[src/rtl/ext_regs_pkg.sv]
// ext_regs_pkg: register map, control/status bit positions and byte-lane helper
package ext_regs_pkg;
  typedef enum logic [2:0] {
    ADDR_LED, ADDR_SW, ADDR_BTN, ADDR_BTN_EDGE,
    ADDR_CYCLE, ADDR_TIMER_LOAD, ADDR_TIMER_CTRL, ADDR_TIMER_STAT
  } reg_addr_e;
  localparam int CTRL_EN = 0;
  localparam int CTRL_AR = 1;
  localparam int CTRL_IRQ = 2;
  localparam int STAT_EXP = 0;
  function automatic logic [31:0] lane_mask(input logic [3:0] wea);
    return {{8{wea[3]}}, {8{wea[2]}}, {8{wea[1]}}, {8{wea[0]}}};
  endfunction
endpackage

[src/rtl/sync_2ff.sv]
// sync_2ff: two-flop synchronizer for asynchronous board inputs
module sync_2ff #(
  parameter int WIDTH = 4
) (
  input  logic             clk,
  input  logic             rst_n,
  input  logic [WIDTH-1:0] d,
  output logic [WIDTH-1:0] q
);
  logic [WIDTH-1:0] s1;
  // first stage may go metastable; second stage gives a settled copy
  always_ff @(posedge clk or negedge rst_n)
    if (!rst_n) {q, s1} <= '0;
    else {q, s1} <= {s1, d};
endmodule

[src/rtl/ext_gpio_timer.sv]
// ext_gpio_timer: EXT-bus GPIO, sticky button edges, cycle counter and down-timer
module ext_gpio_timer
  import ext_regs_pkg::*;
#(
  parameter int AWIDTH = 16,
  parameter int NLED = 4,
  parameter int NIN = 4
) (
  input  logic              clk,
  input  logic              rst_n,
  input  logic              ext_en,
  input  logic [3:0]        ext_wea,
  input  logic [AWIDTH-1:0] ext_addr,
  input  logic [31:0]       ext_din,
  output logic [31:0]       ext_dout,
  input  logic [NIN-1:0]    switches,
  input  logic [NIN-1:0]    buttons,
  output logic [NLED-1:0]   leds,
  output logic              irq
);
  logic [NIN-1:0] sw_s, btn_s, btn_prev, btn_edge;
  logic [31:0] mask, cycle_cnt, load, count, rdata, new_load;
  logic [7:0] wsel;
  logic [2:0] ctrl, new_ctrl;
  logic expired, hit, at_zero, edge_clr, exp_clr;
  reg_addr_e idx;

  sync_2ff #(.WIDTH(NIN)) u_sw (.clk(clk), .rst_n(rst_n), .d(switches), .q(sw_s));
  sync_2ff #(.WIDTH(NIN)) u_btn (.clk(clk), .rst_n(rst_n), .d(buttons), .q(btn_s));

  assign hit = ~|ext_addr[AWIDTH-1:3];
  assign idx = reg_addr_e'(ext_addr[2:0]);
  assign mask = lane_mask(ext_wea);
  assign wsel = (ext_en && |ext_wea && hit) ? 8'b1 << idx : 8'b0;
  assign new_load = (load & ~mask) | (ext_din & mask);
  assign new_ctrl = wsel[ADDR_TIMER_CTRL] ? (ctrl & ~mask[2:0]) | (ext_din[2:0] & mask[2:0]) : ctrl;
  assign at_zero = ctrl[CTRL_EN] && count == '0;
  assign edge_clr = wsel[ADDR_BTN_EDGE];
  assign exp_clr = wsel[ADDR_TIMER_STAT] & mask[STAT_EXP] & ext_din[STAT_EXP];
  assign irq = expired & ctrl[CTRL_IRQ];

  // read mux; unmapped words and unimplemented bits return zero
  always_comb begin
    rdata = '0;
    if (hit)
      case (idx)
        ADDR_LED:        rdata = 32'(leds);
        ADDR_SW:         rdata = 32'(sw_s);
        ADDR_BTN:        rdata = 32'(btn_s);
        ADDR_BTN_EDGE:   rdata = 32'(btn_edge);
        ADDR_CYCLE:      rdata = cycle_cnt;
        ADDR_TIMER_LOAD: rdata = load;
        ADDR_TIMER_CTRL: rdata = 32'(ctrl);
        default:         rdata = 32'(expired);
      endcase
  end

  // read data captures pre-write state at the access edge and holds until the next access
  always_ff @(posedge clk or negedge rst_n)
    if (!rst_n) ext_dout <= '0;
    else if (ext_en) ext_dout <= rdata;

  // GPIO registers, free-running cycle counter and sticky edges (a new edge beats a clear)
  always_ff @(posedge clk or negedge rst_n)
    if (!rst_n) begin
      leds <= '0;
      cycle_cnt <= '0;
      btn_prev <= '0;
      btn_edge <= '0;
    end else begin
      if (wsel[ADDR_LED]) leds <= (leds & ~mask[NLED-1:0]) | (ext_din[NLED-1:0] & mask[NLED-1:0]);
      cycle_cnt <= cycle_cnt + 32'd1;
      btn_prev <= btn_s;
      btn_edge <= (btn_edge & ~(edge_clr ? ext_din[NIN-1:0] & mask[NIN-1:0] : '0)) | (btn_s & ~btn_prev);
    end

  // down-timer: reload on enable or load update, expire at zero, one-shot clears enable
  always_ff @(posedge clk or negedge rst_n)
    if (!rst_n) begin
      load <= '0;
      ctrl <= '0;
      count <= '0;
      expired <= 1'b0;
    end else begin
      if (wsel[ADDR_TIMER_LOAD]) load <= new_load;
      if (wsel[ADDR_TIMER_CTRL]) ctrl <= new_ctrl;
      else if (at_zero && !ctrl[CTRL_AR]) ctrl[CTRL_EN] <= 1'b0;
      if (wsel[ADDR_TIMER_CTRL] && new_ctrl[CTRL_EN] && !ctrl[CTRL_EN]) count <= load;
      else if (wsel[ADDR_TIMER_LOAD] && ctrl[CTRL_EN]) count <= new_load;
      else if (ctrl[CTRL_EN]) count <= at_zero ? (ctrl[CTRL_AR] ? load : count) : count - 32'd1;
      expired <= at_zero | (expired & ~exp_clr);
    end
endmodule

[config.mk]
export PLATFORM = asap7
export DESIGN_NAME = ext_gpio_timer
export DESIGN_NICKNAME = d
export VERILOG_FILES = /design/src/rtl/ext_regs_pkg.sv /design/src/rtl/sync_2ff.sv /design/src/rtl/ext_gpio_timer.sv
export SDC_FILE = /design/constraint.sdc
export NUM_CORES = 1
export LEC_CHECK = 0
export BUFFER_PORTS_ARGS = -buffer_cell BUFx2_ASAP7_75t_R
export CAP_MARGIN = 20
export CORE_MARGIN = 1
export CORE_UTILIZATION = 45
export CORNER = TC
export DETAILED_ROUTE_END_ITERATION = 16
export GPL_ROUTABILITY_DRIVEN = 1
export HOLD_SLACK_MARGIN = 3.0
export PLACE_DENSITY = 0.71
export SLEW_MARGIN = 30
export SYNTH_ARGS = -nofsm -noshare
export SYNTH_HDL_FRONTEND = slang
export SYNTH_SLANG_ARGS = --single-unit
[constraint.sdc]
# times in ps, capacitances in fF
create_clock -name clk -period 390 [get_ports clk]
set_input_delay 0 -clock clk [delete_from_list [all_inputs] [get_ports clk]]
set_output_delay 0 -clock clk [all_outputs]
set_load 10 [all_outputs]
[asap7_excerpts/config.mk]
# Excerpt of asap7/config.mk
# The design's config.mk overrides what is set with ?=.
export DONT_USE_CELLS          = *x1p*_ASAP7* *xp*_ASAP7*
export DONT_USE_CELLS          += SDF* ICG*
export MIN_ROUTING_LAYER       ?= M2
export MIN_CLK_ROUTING_LAYER   ?= M4
export MAX_ROUTING_LAYER       ?= M7
[asap7_excerpts/tech.lef]
# Excerpt of asap7/lef/asap7_tech_1x_201209.lef
LAYER M2
  TYPE ROUTING ;
  DIRECTION HORIZONTAL ;
  WIDTH 0.018 ;
  PITCH 0.045 0.036 ;
END M2
LAYER M3
  TYPE ROUTING ;
  DIRECTION VERTICAL ;
  PITCH 0.036 ;
  WIDTH 0.018 ;
END M3
LAYER M4
  TYPE ROUTING ;
  DIRECTION HORIZONTAL ;
  PITCH 0.048 ;
  WIDTH 0.024 ;
END M4
LAYER M5
  TYPE ROUTING ;
  DIRECTION VERTICAL ;
  PITCH 0.048 ;
  WIDTH 0.024 ;
END M5
LAYER M6
  TYPE ROUTING ;
  DIRECTION HORIZONTAL ;
  PITCH 0.064 ;
  WIDTH 0.032 ;
END M6
LAYER M7
  TYPE ROUTING ;
  DIRECTION VERTICAL ;
  PITCH 0.064 ;
  WIDTH 0.032 ;
  TYPE ROUTING ;
  DIRECTION VERTICAL ;
END M7
# Excerpt of asap7/lef/asap7sc7p5t_28_R_1x_220121a.lef
SITE asap7sc7p5t
  CLASS CORE ;
  SIZE 0.054 BY 0.270 ;
END asap7sc7p5t
[asap7_excerpts/setRC.tcl]
# Excerpt of asap7/setRC.tcl
# kohm/um and fF/um, for estimates until the routed wires are extracted.
set_layer_rc -layer M2 -resistance 4.62311E-02 -capacitance 1.84542E-01
set_layer_rc -layer M3 -resistance 3.63251E-02 -capacitance 1.53955E-01
set_layer_rc -layer M4 -resistance 2.03083E-02 -capacitance 1.89434E-01
set_layer_rc -layer M5 -resistance 1.93005E-02 -capacitance 1.71593E-01
set_layer_rc -layer M6 -resistance 1.18619E-02 -capacitance 1.76146E-01
set_layer_rc -layer M7 -resistance 1.25311E-02 -capacitance 1.47030E-01
set_wire_rc -signal -resistance 3.23151E-02 -capacitance 1.73323E-01
set_wire_rc -clock -resistance 5.13971E-02 -capacitance 1.44549E-01
[asap7_excerpts/cells.lib]
/* An excerpt, not the whole library; the values are those that the flow read. It holds, for a
   selection of cell families, the type with the most instances after synthesis of the first run. It
   also covers part of the worst setup path after synthesis of the first run. Delay tables are given
   for some arcs of that path, cut to the rows and columns near its slews and loads. Where several
   tables fit an arc's edges, the slowest sets its delay; tables that set no delay on this path are
   left out. Units and nominal conditions, the same in each file, are given once. Everything else is
   left out. */
/* asap7/lib/NLDM/asap7sc7p5t_AO_RVT_TT_nldm_211120.lib.gz */
library (asap7sc7p5t_AO_RVT_TT_nldm_211120) {
  delay_model : table_lookup;
  capacitive_load_unit (1,ff);
  leakage_power_unit : "1pW";
  time_unit : "1ps";
  voltage_unit : "1V";
  input_threshold_pct_fall : 50;
  input_threshold_pct_rise : 50;
  nom_temperature : 25;
  nom_voltage : 0.7;
  output_threshold_pct_fall : 50;
  output_threshold_pct_rise : 50;
  slew_lower_threshold_pct_fall : 10;
  slew_lower_threshold_pct_rise : 10;
  slew_upper_threshold_pct_fall : 90;
  slew_upper_threshold_pct_rise : 90;
  operating_conditions (PVT_0P7V_25C) {
    process : 1;
    temperature : 25;
    voltage : 0.7;
  }
  cell (AO21x1_ASAP7_75t_R) {
    area : 0.08748;
    leakage_power () {
      value : 121.333;
    }
    pin (Y) {
      direction : output;
      function : "(A1 * A2) + (B)";
    }
    pin (A1) {
      direction : input;
      capacitance : 0.556025;
      rise_capacitance : 0.556025;
      fall_capacitance : 0.547479;
    }
    pin (A2) {
      direction : input;
      capacitance : 0.57002;
      rise_capacitance : 0.57002;
      fall_capacitance : 0.56961;
    }
    pin (B) {
      direction : input;
      capacitance : 0.570737;
      rise_capacitance : 0.56451;
      fall_capacitance : 0.570737;
    }
  }
}
/* asap7/lib/NLDM/asap7sc7p5t_INVBUF_RVT_TT_nldm_220122.lib.gz */
library (asap7sc7p5t_INVBUF_RVT_TT_nldm_211120) {
  lu_table_template (delay_template_7x7_x1) {
    variable_1 : input_net_transition;
    variable_2 : total_output_net_capacitance;
  }
  cell (BUFx3_ASAP7_75t_R) {
    area : 0.08748;
    pin (Y) {
      direction : output;
      function : "A";
      timing () {
        related_pin : "A";
        timing_sense : positive_unate;
        timing_type : combinational;
        cell_fall (delay_template_7x7_x1) {
          index_1 ("10, 20");
          index_2 ("2.88, 5.76, 11.52");
          values ( \
            "20.5664, 24.3236, 30.9962", \
            "24.2364, 27.9728, 34.4761" \
          );
        }
      }
    }
    pin (A) {
      direction : input;
      capacitance : 0.62959;
      rise_capacitance : 0.62959;
      fall_capacitance : 0.629566;
    }
  }
  cell (INVx1_ASAP7_75t_R) {
    area : 0.04374;
    leakage_power () {
      value : 51.1588;
    }
    pin (Y) {
      direction : output;
      function : "!A";
    }
    pin (A) {
      direction : input;
      capacitance : 0.619928;
      rise_capacitance : 0.619928;
      fall_capacitance : 0.619647;
    }
  }
}
/* asap7/lib/NLDM/asap7sc7p5t_SEQ_RVT_TT_nldm_220123.lib */
library (asap7sc7p5t_SEQ_RVT_TT_nldm_220123) {
  lu_table_template (delay_template_7x7) {
    variable_1 : input_net_transition;
    variable_2 : total_output_net_capacitance;
  }
  cell (DFFASRHQNx1_ASAP7_75t_R) {
    area : 0.37908;
    leakage_power () {
      value : 288.555;
    }
    pin (QN) {
      direction : output;
      function : "IQN";
      timing () {
        related_pin : "CLK";
        timing_sense : non_unate;
        timing_type : rising_edge;
        cell_fall (delay_template_7x7) {
          index_1 ("5, 10, 20");
          index_2 ("2.88, 5.76");
          values ( \
            "67.2161, 80.6453", \
            "68.9454, 82.3745", \
            "72.3062, 85.7377" \
          );
        }
      }
    }
    pin (CLK) {
      direction : input;
      capacitance : 0.462899;
      rise_capacitance : 0.462899;
      fall_capacitance : 0.461096;
    }
    pin (D) {
      direction : input;
      capacitance : 0.561679;
      rise_capacitance : 0.561679;
      fall_capacitance : 0.558755;
    }
    pin (RESETN) {
      direction : input;
      capacitance : 0.73979;
      rise_capacitance : 0.73979;
      fall_capacitance : 0.737324;
    }
    pin (SETN) {
      direction : input;
      capacitance : 1.07945;
      rise_capacitance : 1.07724;
      fall_capacitance : 1.07945;
    }
    ff (IQN,IQNN) {
      clear : "!SETN";
      clocked_on : "CLK";
      next_state : "!D";
      preset : "!RESETN";
    }
  }
}
/* asap7/lib/NLDM/asap7sc7p5t_SIMPLE_RVT_TT_nldm_211120.lib.gz */
library (asap7sc7p5t_SIMPLE_RVT_TT_nldm_211120) {
  lu_table_template (delay_template_7x7_x1) {
    variable_1 : input_net_transition;
    variable_2 : total_output_net_capacitance;
  }
  cell (OR4x1_ASAP7_75t_R) {
    area : 0.10206;
    pin (Y) {
      direction : output;
      function : "(A) + (B) + (C) + (D)";
      timing () {
        related_pin : "B";
        timing_sense : positive_unate;
        timing_type : combinational;
        cell_fall (delay_template_7x7_x1) {
          index_1 ("10, 20, 40");
          index_2 ("1.44, 2.88, 5.76");
          values ( \
            "39.434, 46.0291, 57.0658", \
            "41.6042, 48.1986, 59.2439", \
            "46.2311, 52.866, 63.899" \
          );
        }
      }
    }
    pin (A) {
      direction : input;
      capacitance : 0.596175;
      rise_capacitance : 0.596175;
      fall_capacitance : 0.592498;
    }
    pin (B) {
      direction : input;
      capacitance : 0.551855;
      rise_capacitance : 0.541074;
      fall_capacitance : 0.551855;
    }
    pin (C) {
      direction : input;
      capacitance : 0.547777;
      rise_capacitance : 0.537029;
      fall_capacitance : 0.547777;
    }
    pin (D) {
      direction : input;
      capacitance : 0.567232;
      rise_capacitance : 0.554792;
      fall_capacitance : 0.567232;
    }
  }
  cell (OR4x2_ASAP7_75t_R) {
    area : 0.11664;
    pin (Y) {
      direction : output;
      function : "(A) + (B) + (C) + (D)";
      timing () {
        related_pin : "C";
        timing_sense : positive_unate;
        timing_type : combinational;
        cell_fall (delay_template_7x7_x1) {
          index_1 ("10, 20, 40");
          index_2 ("2.88, 5.76");
          values ( \
            "50.5605, 57.9563", \
            "52.5477, 59.9689", \
            "56.399, 63.8025" \
          );
        }
      }
    }
    pin (A) {
      direction : input;
      capacitance : 0.594252;
      rise_capacitance : 0.594252;
      fall_capacitance : 0.593237;
    }
    pin (B) {
      direction : input;
      capacitance : 0.551577;
      rise_capacitance : 0.539858;
      fall_capacitance : 0.551577;
    }
    pin (C) {
      direction : input;
      capacitance : 0.548324;
      rise_capacitance : 0.536945;
      fall_capacitance : 0.548324;
    }
    pin (D) {
      direction : input;
      capacitance : 0.565738;
      rise_capacitance : 0.553435;
      fall_capacitance : 0.565738;
    }
  }
  cell (OR5x1_ASAP7_75t_R) {
    area : 0.11664;
    pin (Y) {
      direction : output;
      function : "(A) + (B) + (C) + (D) + (E)";
      timing () {
        related_pin : "E";
        timing_sense : positive_unate;
        timing_type : combinational;
        cell_fall (delay_template_7x7_x1) {
          index_1 ("20, 40, 80");
          index_2 ("0.72, 1.44, 2.88, 5.76");
          values ( \
            "48.4148, 52.9409, 60.2208, 72.0801", \
            "51.6454, 56.1852, 63.4548, 75.3126", \
            "56.4926, 61.1164, 68.4875, 80.4544" \
          );
        }
      }
    }
    pin (A) {
      direction : input;
      capacitance : 0.516661;
      rise_capacitance : 0.516661;
      fall_capacitance : 0.515297;
    }
    pin (B) {
      direction : input;
      capacitance : 0.469667;
      rise_capacitance : 0.458156;
      fall_capacitance : 0.469667;
    }
    pin (C) {
      direction : input;
      capacitance : 0.468006;
      rise_capacitance : 0.456165;
      fall_capacitance : 0.468006;
    }
    pin (D) {
      direction : input;
      capacitance : 0.468636;
      rise_capacitance : 0.457041;
      fall_capacitance : 0.468636;
    }
    pin (E) {
      direction : input;
      capacitance : 0.505944;
      rise_capacitance : 0.493509;
      fall_capacitance : 0.505944;
    }
  }
  cell (XOR2x2_ASAP7_75t_R) {
    area : 0.16038;
    pin (Y) {
      direction : output;
      function : "(A * !B) + (!A * B)";
      timing () {
        related_pin : "B";
        timing_sense : negative_unate;
        timing_type : combinational;
        when : "A";
        cell_rise (delay_template_7x7_x1) {
          index_1 ("5, 10, 20");
          index_2 ("1.44, 2.88");
          values ( \
            "32.5345, 36.3248", \
            "34.2749, 38.0655", \
            "37.7394, 41.5295" \
          );
        }
      }
    }
    pin (A) {
      direction : input;
      capacitance : 0.920837;
      rise_capacitance : 0.839147;
      fall_capacitance : 0.920837;
    }
    pin (B) {
      direction : input;
      capacitance : 0.972031;
      rise_capacitance : 0.972031;
      fall_capacitance : 0.964337;
    }
  }
}
# Word level (Yosys, flattened, before mapping)
# Cells that the tools add are included.
# word_totals
output_inout_bits	37
wordCells	76
inputBits	63
register_bits	160
# op_classes
bitwise	23
n_mux	12
shifts	1
n_eq_ne	7
n_reduce_logical	17
n_addsub	2
# ops
op	count
case mux 32 bit (7 select lines)	1
2-to-1 mux 32 bit	6
bitwise AND 32 bit	2
adder 32 x 1 -> 32 bit (second input constant)	1
zero test 32 bit	1
inverter 32 bit	1
OR 32 bit	1
subtractor 32 x 1 -> 32 bit (second input constant)	1
bitwise AND 4 bit	4
OR reduction 13 bit	1
inverter 4 bit	3
== test 3 bit (second input constant)	3
2-to-1 mux 8 bit	1
OR 4 bit	2
left shift 1 x 3 -> 8 bit (first input constant)	1
logical AND 1 bit	7
bitwise AND 3 bit	2
== test 3 x 2 -> 1 bit (second input constant)	2
bitwise AND 1 bit	4
2-to-1 mux 4 bit	1
inequality test 4 x 2 -> 1 bit (second input constant)	1
OR reduction 4 bit	1
== test 3 x 1 -> 1 bit (second input constant)	1
zero test 1 bit	3
other kinds (9)	11

# Longest topological paths before layout
# Gate-level depths: netlist of the first run.
# logic_depth
word_depth	9
depth_mapped	11

# Cells and area by module
# A second synthesis of the first run with hierarchy kept.
# hier_totals
cells_unflattened	880
area_unflattened_um2	132.882
# by_module_without_submodules
mod	cells_per_inst	instances	area_each_um2	seq_area_each_um2
ext_gpio_timer	846	1	125.563	54.588
sync_2ff	17	2	3.660	3.033

# Worst setup path after synthesis of the first run
# No wires, ideal clock.
# synth_timing
path_type	register to register
startpoint	register cycle_cnt[0]
endpoint	register cycle_cnt[31]
slack_ps	-63.9
path_stages_with_launch	9
arrival_time_ps	435.1
path_buffers	1
required_time_ps	371.1
cell_sequence	DFFASRHQNx1 -> OR5x1 -> BUFx3 -> OR4x2 -> OR3x1 -> OR4x1 -> OR5x1 -> OR3x1 -> XOR2x2
# synth_via
elab_chain_len	1
# synth_lines
element	line_no	text
start: declaration	ext_gpio_timer.sv:22	logic [31:0] mask, cycle_cnt, load, count, rdata, new_load;
start signal: assignment	ext_gpio_timer.sv:72	cycle_cnt <= cycle_cnt + 32'd1;
adder 32 x 1 -> 32 bit	ext_gpio_timer.sv:72	
# No other way between the ends.
# A chain may end at the register's enable or synchronous reset.

# Worst setup path after layout of the first run
# layout_timing
startpoint	register count[4]
endpoint	register count[13]
# layout_via
elab_chain_len	6
elab_cells_between_ends	9
cone_classes	add/sub (1); eq/ne (1); mux (4); reduce/logical (3)
# layout_lines
element	line_no	text
start: declaration	ext_gpio_timer.sv:22	
start signal: assignment	ext_gpio_timer.sv:88	if (wsel[ADDR_TIMER_CTRL] && new_ctrl[CTRL_EN] && !ctrl[CTRL_EN]) count <= load;
start signal: assignment	ext_gpio_timer.sv:89	else if (wsel[ADDR_TIMER_LOAD] && ctrl[CTRL_EN]) count <= new_load;
start signal: assignment	ext_gpio_timer.sv:90	else if (ctrl[CTRL_EN]) count <= at_zero ? (ctrl[CTRL_AR] ? load : count) : count - 32'd1;
branches (longest 6 deep; another with subtractor 32 x 1 -> 32 bit)	n/a	
# Parallel ways; which one is timed is not known. The select of a mux whose other input is x is not followed.

# The excerpt's cells in the synthesized netlist of the first run
# synth_cell_usage
cell	count	area_um2
DFFASRHQNx1	160	60.653
INVx1	96	4.199
AO21x1	66	5.774
XOR2x2	26	4.170
OR5x1	9	1.050
OR4x1	8	0.816
OR4x2	1	0.117
BUFx3	1	0.087
other types (25)	456	49.441
total	823	126.307

# Worst setup path after synthesis of the first run, arc by arc
# No wires, ideal clock.
# synth_path_start
path_type	register to register
launch_clock_arrival_ps	0.0
# synth_arcs
cell	pins	edges	input_slew_ps	fanout	load_cap_fF	cell_delay_ps	out_arrival_ps
DFFASRHQNx1	CLK->QN	rise->fall	0.0	6	4.53	73.2	73.2
OR5x1	E->Y	fall->fall	48.6	1	0.63	52.1	125.3
BUFx3	A->Y	fall->fall	15.6	6	4.57	24.8	150.1
OR4x2	C->Y	fall->fall	15.0	6	4.71	56.3	206.4
OR3x1	A->Y	fall->fall	29.0	4	2.98	42.0	248.4
OR4x1	B->Y	fall->fall	26.9	5	3.60	52.6	300.9
OR5x1	E->Y	fall->fall	33.6	4	2.94	62.7	363.6
OR3x1	C->Y	fall->fall	32.0	2	1.43	37.0	400.6
XOR2x2	B->Y	fall->rise	17.3	1	0.56	34.5	435.1
# synth_path_end
arrival_time_ps	435.1
required_time_ps	371.1
slack_ps	-63.9

==> results.ini, run 1 <==
[status]
status=complete, no violations

[placement]
dp_hpwl_um=2080
place_congestion=0.583
dp_cells=1212
port_buffers=99

[clock_tree]
cts_tree=built
clk_pin_slew_worst_paths_ps=18
clk_latency_ps=88
numCtsBuffers=17
h-tree-depth=4
clk_path_buf_depth=2
clock_sinks=160
cts_root_buf=BUFx4

[worst_setup_path]
required_ps=456
arrival_ps=453
critical-path-max-stage-delay_ps=69
crit_fanout=17
critical_path_class=reg -> reg
crit_chain=AND5x1 > AND3x1 > AND4x1 > AO21x1 > NAND2x1 > BUFx3 > OAI22x1 > OR2x2
cp-end-kind=register
crit_buf_inv=1
slowest_stage=DFFASRHQNx1
startpoint_type=register
critical-path-top-delay-family=simple AND/OR/NAND/NOR gates

[yosys]
ys_seq_area_share_pct=48.0
synth-warning-count=1
syn-cell-area_sq_um=126
postSynthCellCount=823
ys_seq_elements=160
synth_cell_type_count=33
yosys.area.top_type=DFFASRHQNx1
synth_area_leaders=DFFASRHQNx1 (48%), OAI22x1 (4.8%), AO21x1 (4.6%), OA22x2 (3.6%), INVx1 (3.3%)
ys_async_sr_fraction_pct=100
synth_ff_type=DFFASRHQNx1
synth_top_area_share_pct=48.0
syn_avg_cell_area_sq_um=0.153

[power_and_ir_drop]
p_leak_nw=142
peakVddDrop_mv=3.45
powerDensity_mw_per_mm2=5580

[global_routing]
grt_use_m2_pct=24.3
grt_pass1_vias=9613
grt_util_m3_pct=23.1
m4_usage_pct=2.15
grt.busiest_layer=M2
grt_max_degree=59
grt_usage_pct=10.6
grt_overflow=0
grt_pass1_wl_um=4770

[cells_and_area]
syn_to_final_growth_pct=33.9
drive_gt1_share_pct=43.5
diodes=0
final_cell_mix=BUFx2 (333), DFFASRHQNx1 (160), TIEHIx1 (160)
fillCellCount=1447
final_common_cell=BUFx2
nets=1410
utilization_pct=61.6
final_cells=1482

[job]
cap_viol_max_count=0

[floorplanning]
die_y_um=18.8
dieArea_sq_um=352
initial_core_util_pct=46.0
die_w_um=18.8
coreArea_sq_um=275
num_rows=61
boundaryPins=100

[routing]
m2_length_um=1070
drc=0
drt_iter0_markers=239
wl_m4_um=304
vias=10400
dr.pass1.iters=4
vias_per_cell=6.99
ant_nets=0
routedWlPerCell_um=2.05
wl_um=3040
m3_wirelength_um=1590

[timing]
worstMarginPinSlew_ps=156
finalHoldViolCount=0
fin_crit_ps=387
clock.fmax_mhz=2580
drv_slew=0
setup-violations-final=0
max_slew_margin_pct=51.4
skew_ps=8.80
hold_slack_ps=2.58
layout_worst_path_cycle_share_pct=99.2
rsz0062_at_grt=yes

[min_path]
hold_path_class=in -> async

[what timing repair did]
item / 4_1_cts / 5_1_grt
hold buffers: 232 / 3
pin swaps: 1 / 2
endpoints found under the hold margin: 173 / 3
setup buffers: 1 / 0
endpoints found under the setup margin: 4 / 2
[tightest hold or removal path: cells and delay by family]
kind     cells  cell delay, ps
buf+inv      6             122
[cell type report]
class                   count  area, sq um  area share (%)
clock inverters            12         2.04            1.21
inverters                  96         4.20            2.48
repair buffers            392         29.8            17.6
flip-flops and latches    160         60.7            35.9
multi-input cells         520         58.1            34.3
well taps                 122         3.56            2.10
clock buffers              20         3.82            2.26
tie cells                 160         7.00            4.14
[path summary, 6_finish.rpt]
kind	start	endpoint	slack, ps	depth (start not counted)
hold / removal	rst_n	cycle_cnt[17]$_DFF_PN0_	3	6
min in group clk	ext_din[6]	load[6]$_DFFE_PN0P_	6	6
max in group asynchronous	rst_n	cycle_cnt[6]$_DFF_PN0_	330	6
setup / recovery	count[4]$_DFFE_PN0P_	count[13]$_DFFE_PN0P_	3	8
hold reg to reg	u_sw.s1[1]$_DFF_PN0_	u_sw.q[1]$_DFF_PN0_	43	1
setup reg to reg	count[4]$_DFFE_PN0P_	count[13]$_DFFE_PN0P_	3	8
[report_power, final]
part | total (W) | internal (W) | switching, W
registers | 0.000363 | 0.000354 | 0.00000946
logic | 0.000154 | 0.0000813 | 0.0000730
clock network | 0.000427 | 0.000219 | 0.000208
[Yosys cell counts, types with 3 or more instances]
cell	instances
OR3x1	32
AOI21x1	13
AND4x1	20
OR2x2	14
OR5x1	9
AND3x1	24
NAND2x1	28
OA22x2	31
DFFASRHQNx1	160
AO21x1	66
BUFx2	45
OA211x2	23
AO32x1	10
XOR2x2	26
AO221x1	14
OA222x2	3
OA21x2	21
NOR2x1	46
OAI22x1	42
AND5x1	13
INVx1	96
XNOR2x2	19
OAI21x1	21
AND2x2	28
OR4x1	8
[layer usage]
metal | up-vias | share of wire (%)
M1 | 3819 | -
M2 | 5745 | 35
M3 | 711 | 52
M4 | 79 | 10
M5 | 0 | 2.6
M6 | 0 | 0
M7 | - | 0
[cell families (layout without fill, tap and decap cells)]
group	after synthesis	in the layout	synth area share [%]
AOI/OAI and AO/OA	251	251	23.8
xor gates and xnor gates	45	45	5.71
buffers and inverters	142	520	5.99
DFF	160	160	48.0
other	1	160	0.0346
and+or+nand+nor	224	224	16.4
[registers in the layout (all words and copies together) (netlist names)]
| register | count |
|---|---|
| ext_dout | 32 |
| btn_edge | 4 |
| load | 32 |
| u_btn.q | 4 |
| u_sw.q | 4 |
| expired | 1 |
| u_btn.s1 | 4 |
| cycle_cnt | 32 |
| u_sw.s1 | 4 |
| count | 32 |
| leds | 4 |
| btn_prev | 4 |
| ctrl | 3 |
[metrics by stage]
step	total power (W)	setup TNS (ps)	worst slack [ps]	instance area (sq um)
2_1_floorplan	0.000452	-110	-52.0	133
3_3_place_gp	0.000488	-7.41	-7.41	146
3_5_place_dp	0.000489	-8.41	-8.41	146
4_1_cts	0.000944	0	7.72	169
5_1_grt	0.000971	-0.0989	-0.0989	169
6_report	0.000944	0	2.98	169
Power figures use the tool's default switching activity.
==> inputs of run 2 (changes only) <==
CORE_MARGIN = 3   (was 1)
PLACE_DENSITY = 0.68   (was 0.71)
clock period = 430 ps   (was 390 ps; I/O delays follow)
==> results.ini, run 2 (same netlist as run 1, synthesis figures left out) <==
[routing]
wl_um=3260  ; was 3040 um
vias=10200  ; was 10400
ant_nets=0  ; unchanged
m2_length_um=1160  ; was 1070 um
vias_per_cell=6.99  ; about the same
drc=0  ; unchanged
routedWlPerCell_um=2.24  ; was 2.05 um
wl_m4_um=392  ; was 304 um
drt_iter0_markers=217  ; was 239
m3_wirelength_um=1600  ; was 1590 um
dr.pass1.iters=4  ; unchanged

[worst_setup_path]
crit_fanout=10  ; was 17
r2r_cells=9  ; was 8
cp-end-kind=register  ; unchanged
regToRegSetupSlack_ps=8  ; was 3 ps
critical_path_class=reg -> reg  ; unchanged
startpoint_type=register  ; unchanged
required_ps=496  ; was 456 ps
arrival_ps=489  ; was 453 ps

[power_and_ir_drop]
powerDensity_mw_per_mm2=5040  ; was 5580 mW/mm^2
power.total_w=0.000841  ; was 0.000944 W
p_leak_nw=139  ; was 142 nW
peakVddDrop_mv=4.78  ; was 3.45 mV

[timing]
clock.fmax_mhz=2370  ; was 2580 MHz
finalHoldViolCount=0  ; unchanged
rsz0062_at_grt=no  ; was yes
hold_slack_ps=5.36  ; was 2.58 ps
setup-violations-final=0  ; unchanged
worstMarginPinSlew_ps=215  ; was 156 ps
layout_worst_path_cycle_share_pct=98.2  ; was 99.2%
max_slew_margin_pct=32.9  ; was 51.4%
skew_ps=7.28  ; was 8.80 ps
drv_slew=0  ; unchanged
fin_crit_ps=422  ; was 387 ps

[floorplanning]
num_rows=61  ; unchanged
initial_core_util_pct=46.0  ; unchanged
boundaryPins=100  ; unchanged
die_y_um=22.8  ; was 18.8 um
dieArea_sq_um=518  ; was 352 sq um
die_w_um=22.8  ; was 18.8 um
coreArea_sq_um=275  ; unchanged

[job]
cap_viol_max_count=0  ; unchanged

[clock_tree]
clock_sinks=160  ; unchanged
clk_pin_slew_worst_paths_ps=17  ; was 18 ps
h-tree-depth=4  ; unchanged
clk_latency_ps=87  ; was 88 ps
clk_path_buf_depth=2  ; unchanged
cts_tree=built  ; unchanged
cts_root_buf=BUFx4  ; unchanged
numCtsBuffers=17  ; unchanged

[global_routing]
grt_pass1_vias=9333  ; was 9613
grt_max_degree=117  ; was 59
grt_pass1_wl_um=5000  ; was 4770 um
grt_usage_pct=7.52  ; was 10.6%
grt_overflow=0  ; unchanged

[cells_and_area]
utilization_pct=60.7  ; was 61.6%
syn_to_final_growth_pct=32.0  ; was 33.9%
nets=1389  ; was 1410
final_cell_mix=BUFx2 (330), DFFASRHQNx1 (160), TIEHIx1 (160)  ; was BUFx2 (333), DFFASRHQNx1 (160), TIEHIx1 (160)
final_common_cell=BUFx2  ; unchanged
diodes=0  ; unchanged
fillCellCount=1446  ; was 1447
drive_gt1_share_pct=42.4  ; was 43.5%

[min_path]
min_path_cells=6
hold_path_class=in -> reg  ; was in -> async

[status]
status=complete, no violations  ; unchanged

[placement]
place_congestion=0.557  ; was 0.583
port_buffers=99  ; unchanged
dp_hpwl_um=2240  ; was 2080 um

## run 2: cell count changes in the layout (fill, tap and decap cells not counted), sizes merged
cell / before / now
BUF: 412 / 391
CKINVDC: 4 / 2
## run 2: layout make-up
cell class                 count  area [sq um]  area share, %
sequential                   160          60.7           36.4
multi-input combinational    520          58.0           34.8
timing repair buffer         371          28.1           16.8
tie                          160          7.00           4.20
inverter                      96          4.20           2.52
clock buffer                  20          3.85           2.31
tap                          122          3.56           2.13
clock inverter                10          1.36          0.813
## run 2: what timing repair did
item                                   CTS  global route
hold buffers                           226             6
setup buffers                            0             0
endpoints found under the hold margin  275             6
## run 2: power by group
group	leakage, nW	internal, W	total (W)	switching, W
sequential	27.2	0.000321	0.000333	0.0000116
clock	6.84	0.000197	0.000378	0.000181
combinational	105	0.0000683	0.000130	0.0000619
total	139	0.000586	0.000841	0.000255
## run 2: critical path: stages (launching register included)
cell         delay (ps)
DFFASRHQNx1          72
AND5x1               54
AND5x1               48
AND4x1               44
AO21x1               33
NAND2x1              44
BUFx3                45
OAI22x1              16
AO221x1              23
BUFx2                18
## run 2: worst paths after layout
kind,from,to
min reg2reg,u_btn.s1[0]$_DFF_PN0_,u_btn.q[0]$_DFF_PN0_
min,ext_din[14],load[14]$_DFFE_PN0P_
max reg2reg,count[27]$_DFFE_PN0P_,count[7]$_DFFE_PN0P_
max in group asynchronous,rst_n,btn_edge[0]$_DFF_PN0_
min in group asynchronous,rst_n,count[9]$_DFFE_PN0P_
max,count[27]$_DFFE_PN0P_,count[7]$_DFFE_PN0P_
## run 2: per-stage QoR
| stage | setup slack [ps] | area [sq um] | setup TNS, ps | std cells |
|---|---|---|---|---|
| final | 7.67 | 167 | 0 | 1459 |
| after global routing | 2.62 | 167 | 0 | 1459 |
| after CTS | 15.8 | 166 | 0 | 1451 |
| after detailed placement | 32.2 | 144 | 0 | 1195 |
| after global placement | 33.8 | 144 | 0 | 1195 |
| after floorplan | -12.3 | 133 | -12.3 | 982 |
## run 2: per-layer routing
metal / global-route usage [%] / up-vias / part of all wire (%)
M4: 2.80 / 94 / 12
M6: 0 / 0 / 0
M2: 16.7 / 5666 / 35
M7: 0 / - / 0
M3: 15.2 / 668 / 49
M1: - / 3775 / -
M5: 1.92 / 0 / 3.5
==> inputs of run 3 (changes only) <==
RECOVER_POWER = 25   (was not set)
==> results.ini, run 3 (same netlist as run 1, synthesis figures left out) <==
[worst_setup_path]
crit_fanout=10  ; unchanged
critical_path_class=reg -> reg  ; unchanged
regToRegSetupSlack_ps=8  ; about the same
arrival_ps=489  ; about the same
reg2reg_from=count[27]$_DFFE_PN0P_  ; unchanged
regToRegEndpoint=count[7]$_DFFE_PN0P_  ; unchanged
startpoint_type=register  ; unchanged
cp-end-kind=register  ; unchanged
r2r_cells=9  ; unchanged
required_ps=496  ; about the same

[global_routing]
grt_max_degree=117  ; unchanged
grt_pass1_wl_um=5000  ; unchanged
grt_usage_pct=7.52  ; unchanged
grt_pass1_vias=9333  ; unchanged
grt_overflow=0  ; unchanged

[clock_tree]
clk_latency_ps=87  ; about the same
clk_path_buf_depth=2  ; unchanged
h-tree-depth=4  ; unchanged
cts-hold-fix-buffers=226  ; unchanged
clock_sinks=160  ; unchanged
numCtsBuffers=17  ; unchanged
clk_pin_slew_worst_paths_ps=17  ; about the same
cts_setup_buffers=0  ; unchanged
cts_root_buf=BUFx4  ; unchanged
cts_tree=built  ; unchanged

[power_and_ir_drop]
switchingPower_w=0.000255  ; about the same
powerDensity_mw_per_mm2=5050  ; was 5040 mW/mm^2
p_leak_nw=138  ; was 139 nW
peakVddDrop_mv=4.78  ; about the same
internal_power_w=0.000586  ; about the same
share_seq_of_total_power_pct=39.6  ; about the same
p_clk_share_pct=45.0  ; was 44.9%
p_comb_share_pct=15.4  ; was 15.5%
power.total_w=0.000841  ; about the same
p_sw_share_pct=30.3  ; about the same

[cells_and_area]
final_cells=1459  ; unchanged
utilization_pct=60.6  ; was 60.7%
final_common_cell=BUFx2  ; unchanged
nets=1389  ; unchanged
diodes=0  ; unchanged
drive_gt1_share_pct=42.4  ; unchanged
syn_to_final_growth_pct=31.8  ; was 32.0%
finalInstanceArea_sq_um=166  ; was 167 sq um
final_cell_mix=BUFx2 (333), DFFASRHQNx1 (160), TIEHIx1 (160)  ; was BUFx2 (330), DFFASRHQNx1 (160), TIEHIx1 (160)

[routing]
vias=10200  ; about the same
wl_um=3260  ; unchanged
dr.pass1.iters=4  ; unchanged
ant_nets=0  ; unchanged
drc=0  ; unchanged
vias_per_cell=6.99  ; about the same
drt_iter0_markers=217  ; unchanged
routedWlPerCell_um=2.24  ; unchanged

[min_path]
worstHoldStart=ext_din[14]  ; unchanged
hold_path_class=in -> reg  ; unchanged
whs_endpoint=load[14]$_DFFE_PN0P_  ; unchanged
min_path_cells=6  ; unchanged

[timing]
worstMarginPinSlew_ps=537  ; was 215 ps
max_slew_margin_pct=-67.7  ; was 32.9%
finalHoldViolCount=0  ; unchanged
layout_worst_path_cycle_share_pct=98.2  ; unchanged
rsz0062_at_grt=no  ; unchanged
fin_setup_tns_ps=0  ; unchanged
setup-violations-final=0  ; unchanged
clock.fmax_mhz=2370  ; unchanged
skew_ps=7.28  ; unchanged
fin_crit_ps=422  ; unchanged
drv_slew=117  ; was 0

[placement]
place_congestion=0.557  ; unchanged
dpl_cell_area_sq_um=144  ; unchanged
dp_hpwl_um=2240  ; unchanged
dp_cells=1195  ; unchanged
port_buffers=99  ; unchanged

[floorplanning]
die_y_um=22.8  ; unchanged
initial_core_util_pct=46.0  ; unchanged
num_rows=61  ; unchanged
boundaryPins=100  ; unchanged
die_w_um=22.8  ; unchanged
coreArea_sq_um=275  ; unchanged
dieArea_sq_um=518  ; unchanged

[job]
cap_viol_max_count=1  ; was 0

[status]
status=finished, violations left  ; was complete, no violations
violations=max-capacitance violations, max-slew violations

[run 3: cell types whose count changed in the layout (fill, tap and decap cells not counted)]
cell	previous run	this run
BUFx10	19	18
BUFx2	330	333
BUFx3	36	35
BUFx8	1	0
[run 3: critical path, stage by stage (launching register included)]
cell	delay, ps
DFFASRHQNx1	72
AND5x1	54
AND5x1	48
AND4x1	44
AO21x1	33
NAND2x1	44
BUFx3	45
OAI22x1	16
AO221x1	23
BUFx2	18
[run 3: power by group through the flow]
stage / Clock, W / Combinational (W) / Sequential, W
final: 0.000378 / 0.000130 / 0.000333
after floorplan: 0 / 0.0000706 / 0.000340
after global routing: 0.000393 / 0.000137 / 0.000334
after CTS: 0.000380 / 0.000128 / 0.000333
after global placement: 0 / 0.0000971 / 0.000340
after detailed placement: 0 / 0.0000975 / 0.000341
[run 3: routing by layer]
metal	up-vias	part of all wire (%)	routed length [um]	global-route usage [%]
M7	-	0	0	0
M6	0	0	0	0
M5	0	3.5	115	1.92
M4	94	12	392	2.80
M3	668	49	1600	15.2
M2	5664	35	1160	16.7
M1	3775	-	-	-
[run 3: worst max path at each step]
stage,end,cells after the start,startpoint,slack (ps)
3_5_place_dp,cycle_cnt[31]$_DFF_PN0_,7,cycle_cnt[6]$_DFF_PN0_,32
5_1_grt,count[7]$_DFFE_PN0P_,9,count[27]$_DFFE_PN0P_,3
2_1_floorplan,cycle_cnt[31]$_DFF_PN0_,8,cycle_cnt[1]$_DFF_PN0_,-12
4_1_cts,count[7]$_DFFE_PN0P_,9,count[27]$_DFFE_PN0P_,16
3_3_place_gp,cycle_cnt[31]$_DFF_PN0_,7,cycle_cnt[6]$_DFF_PN0_,34
6_report,count[7]$_DFFE_PN0P_,9,count[27]$_DFFE_PN0P_,8
[run 3: through the flow]
step / worst slack [ps] / hold WS, ps
after floorplan: -12.3 / -21.2
after global placement: 33.8 / 5.50
after detailed placement: 32.2 / 5.54
after CTS: 15.8 / 3.39
after global routing: 2.62 / 3.44
final: 7.67 / 5.36
[run 3: final cells by class]
class | count | area, sq um
fillers | 1449 | 108
repair buffers | 371 | 27.8
flip-flops and latches | 160 | 60.7
clock inverters | 10 | 1.36
inverters | 96 | 4.20
well taps | 122 | 3.56
multi-input cells | 520 | 58.0
clock buffers | 20 | 3.85
tie cells | 160 | 7.00
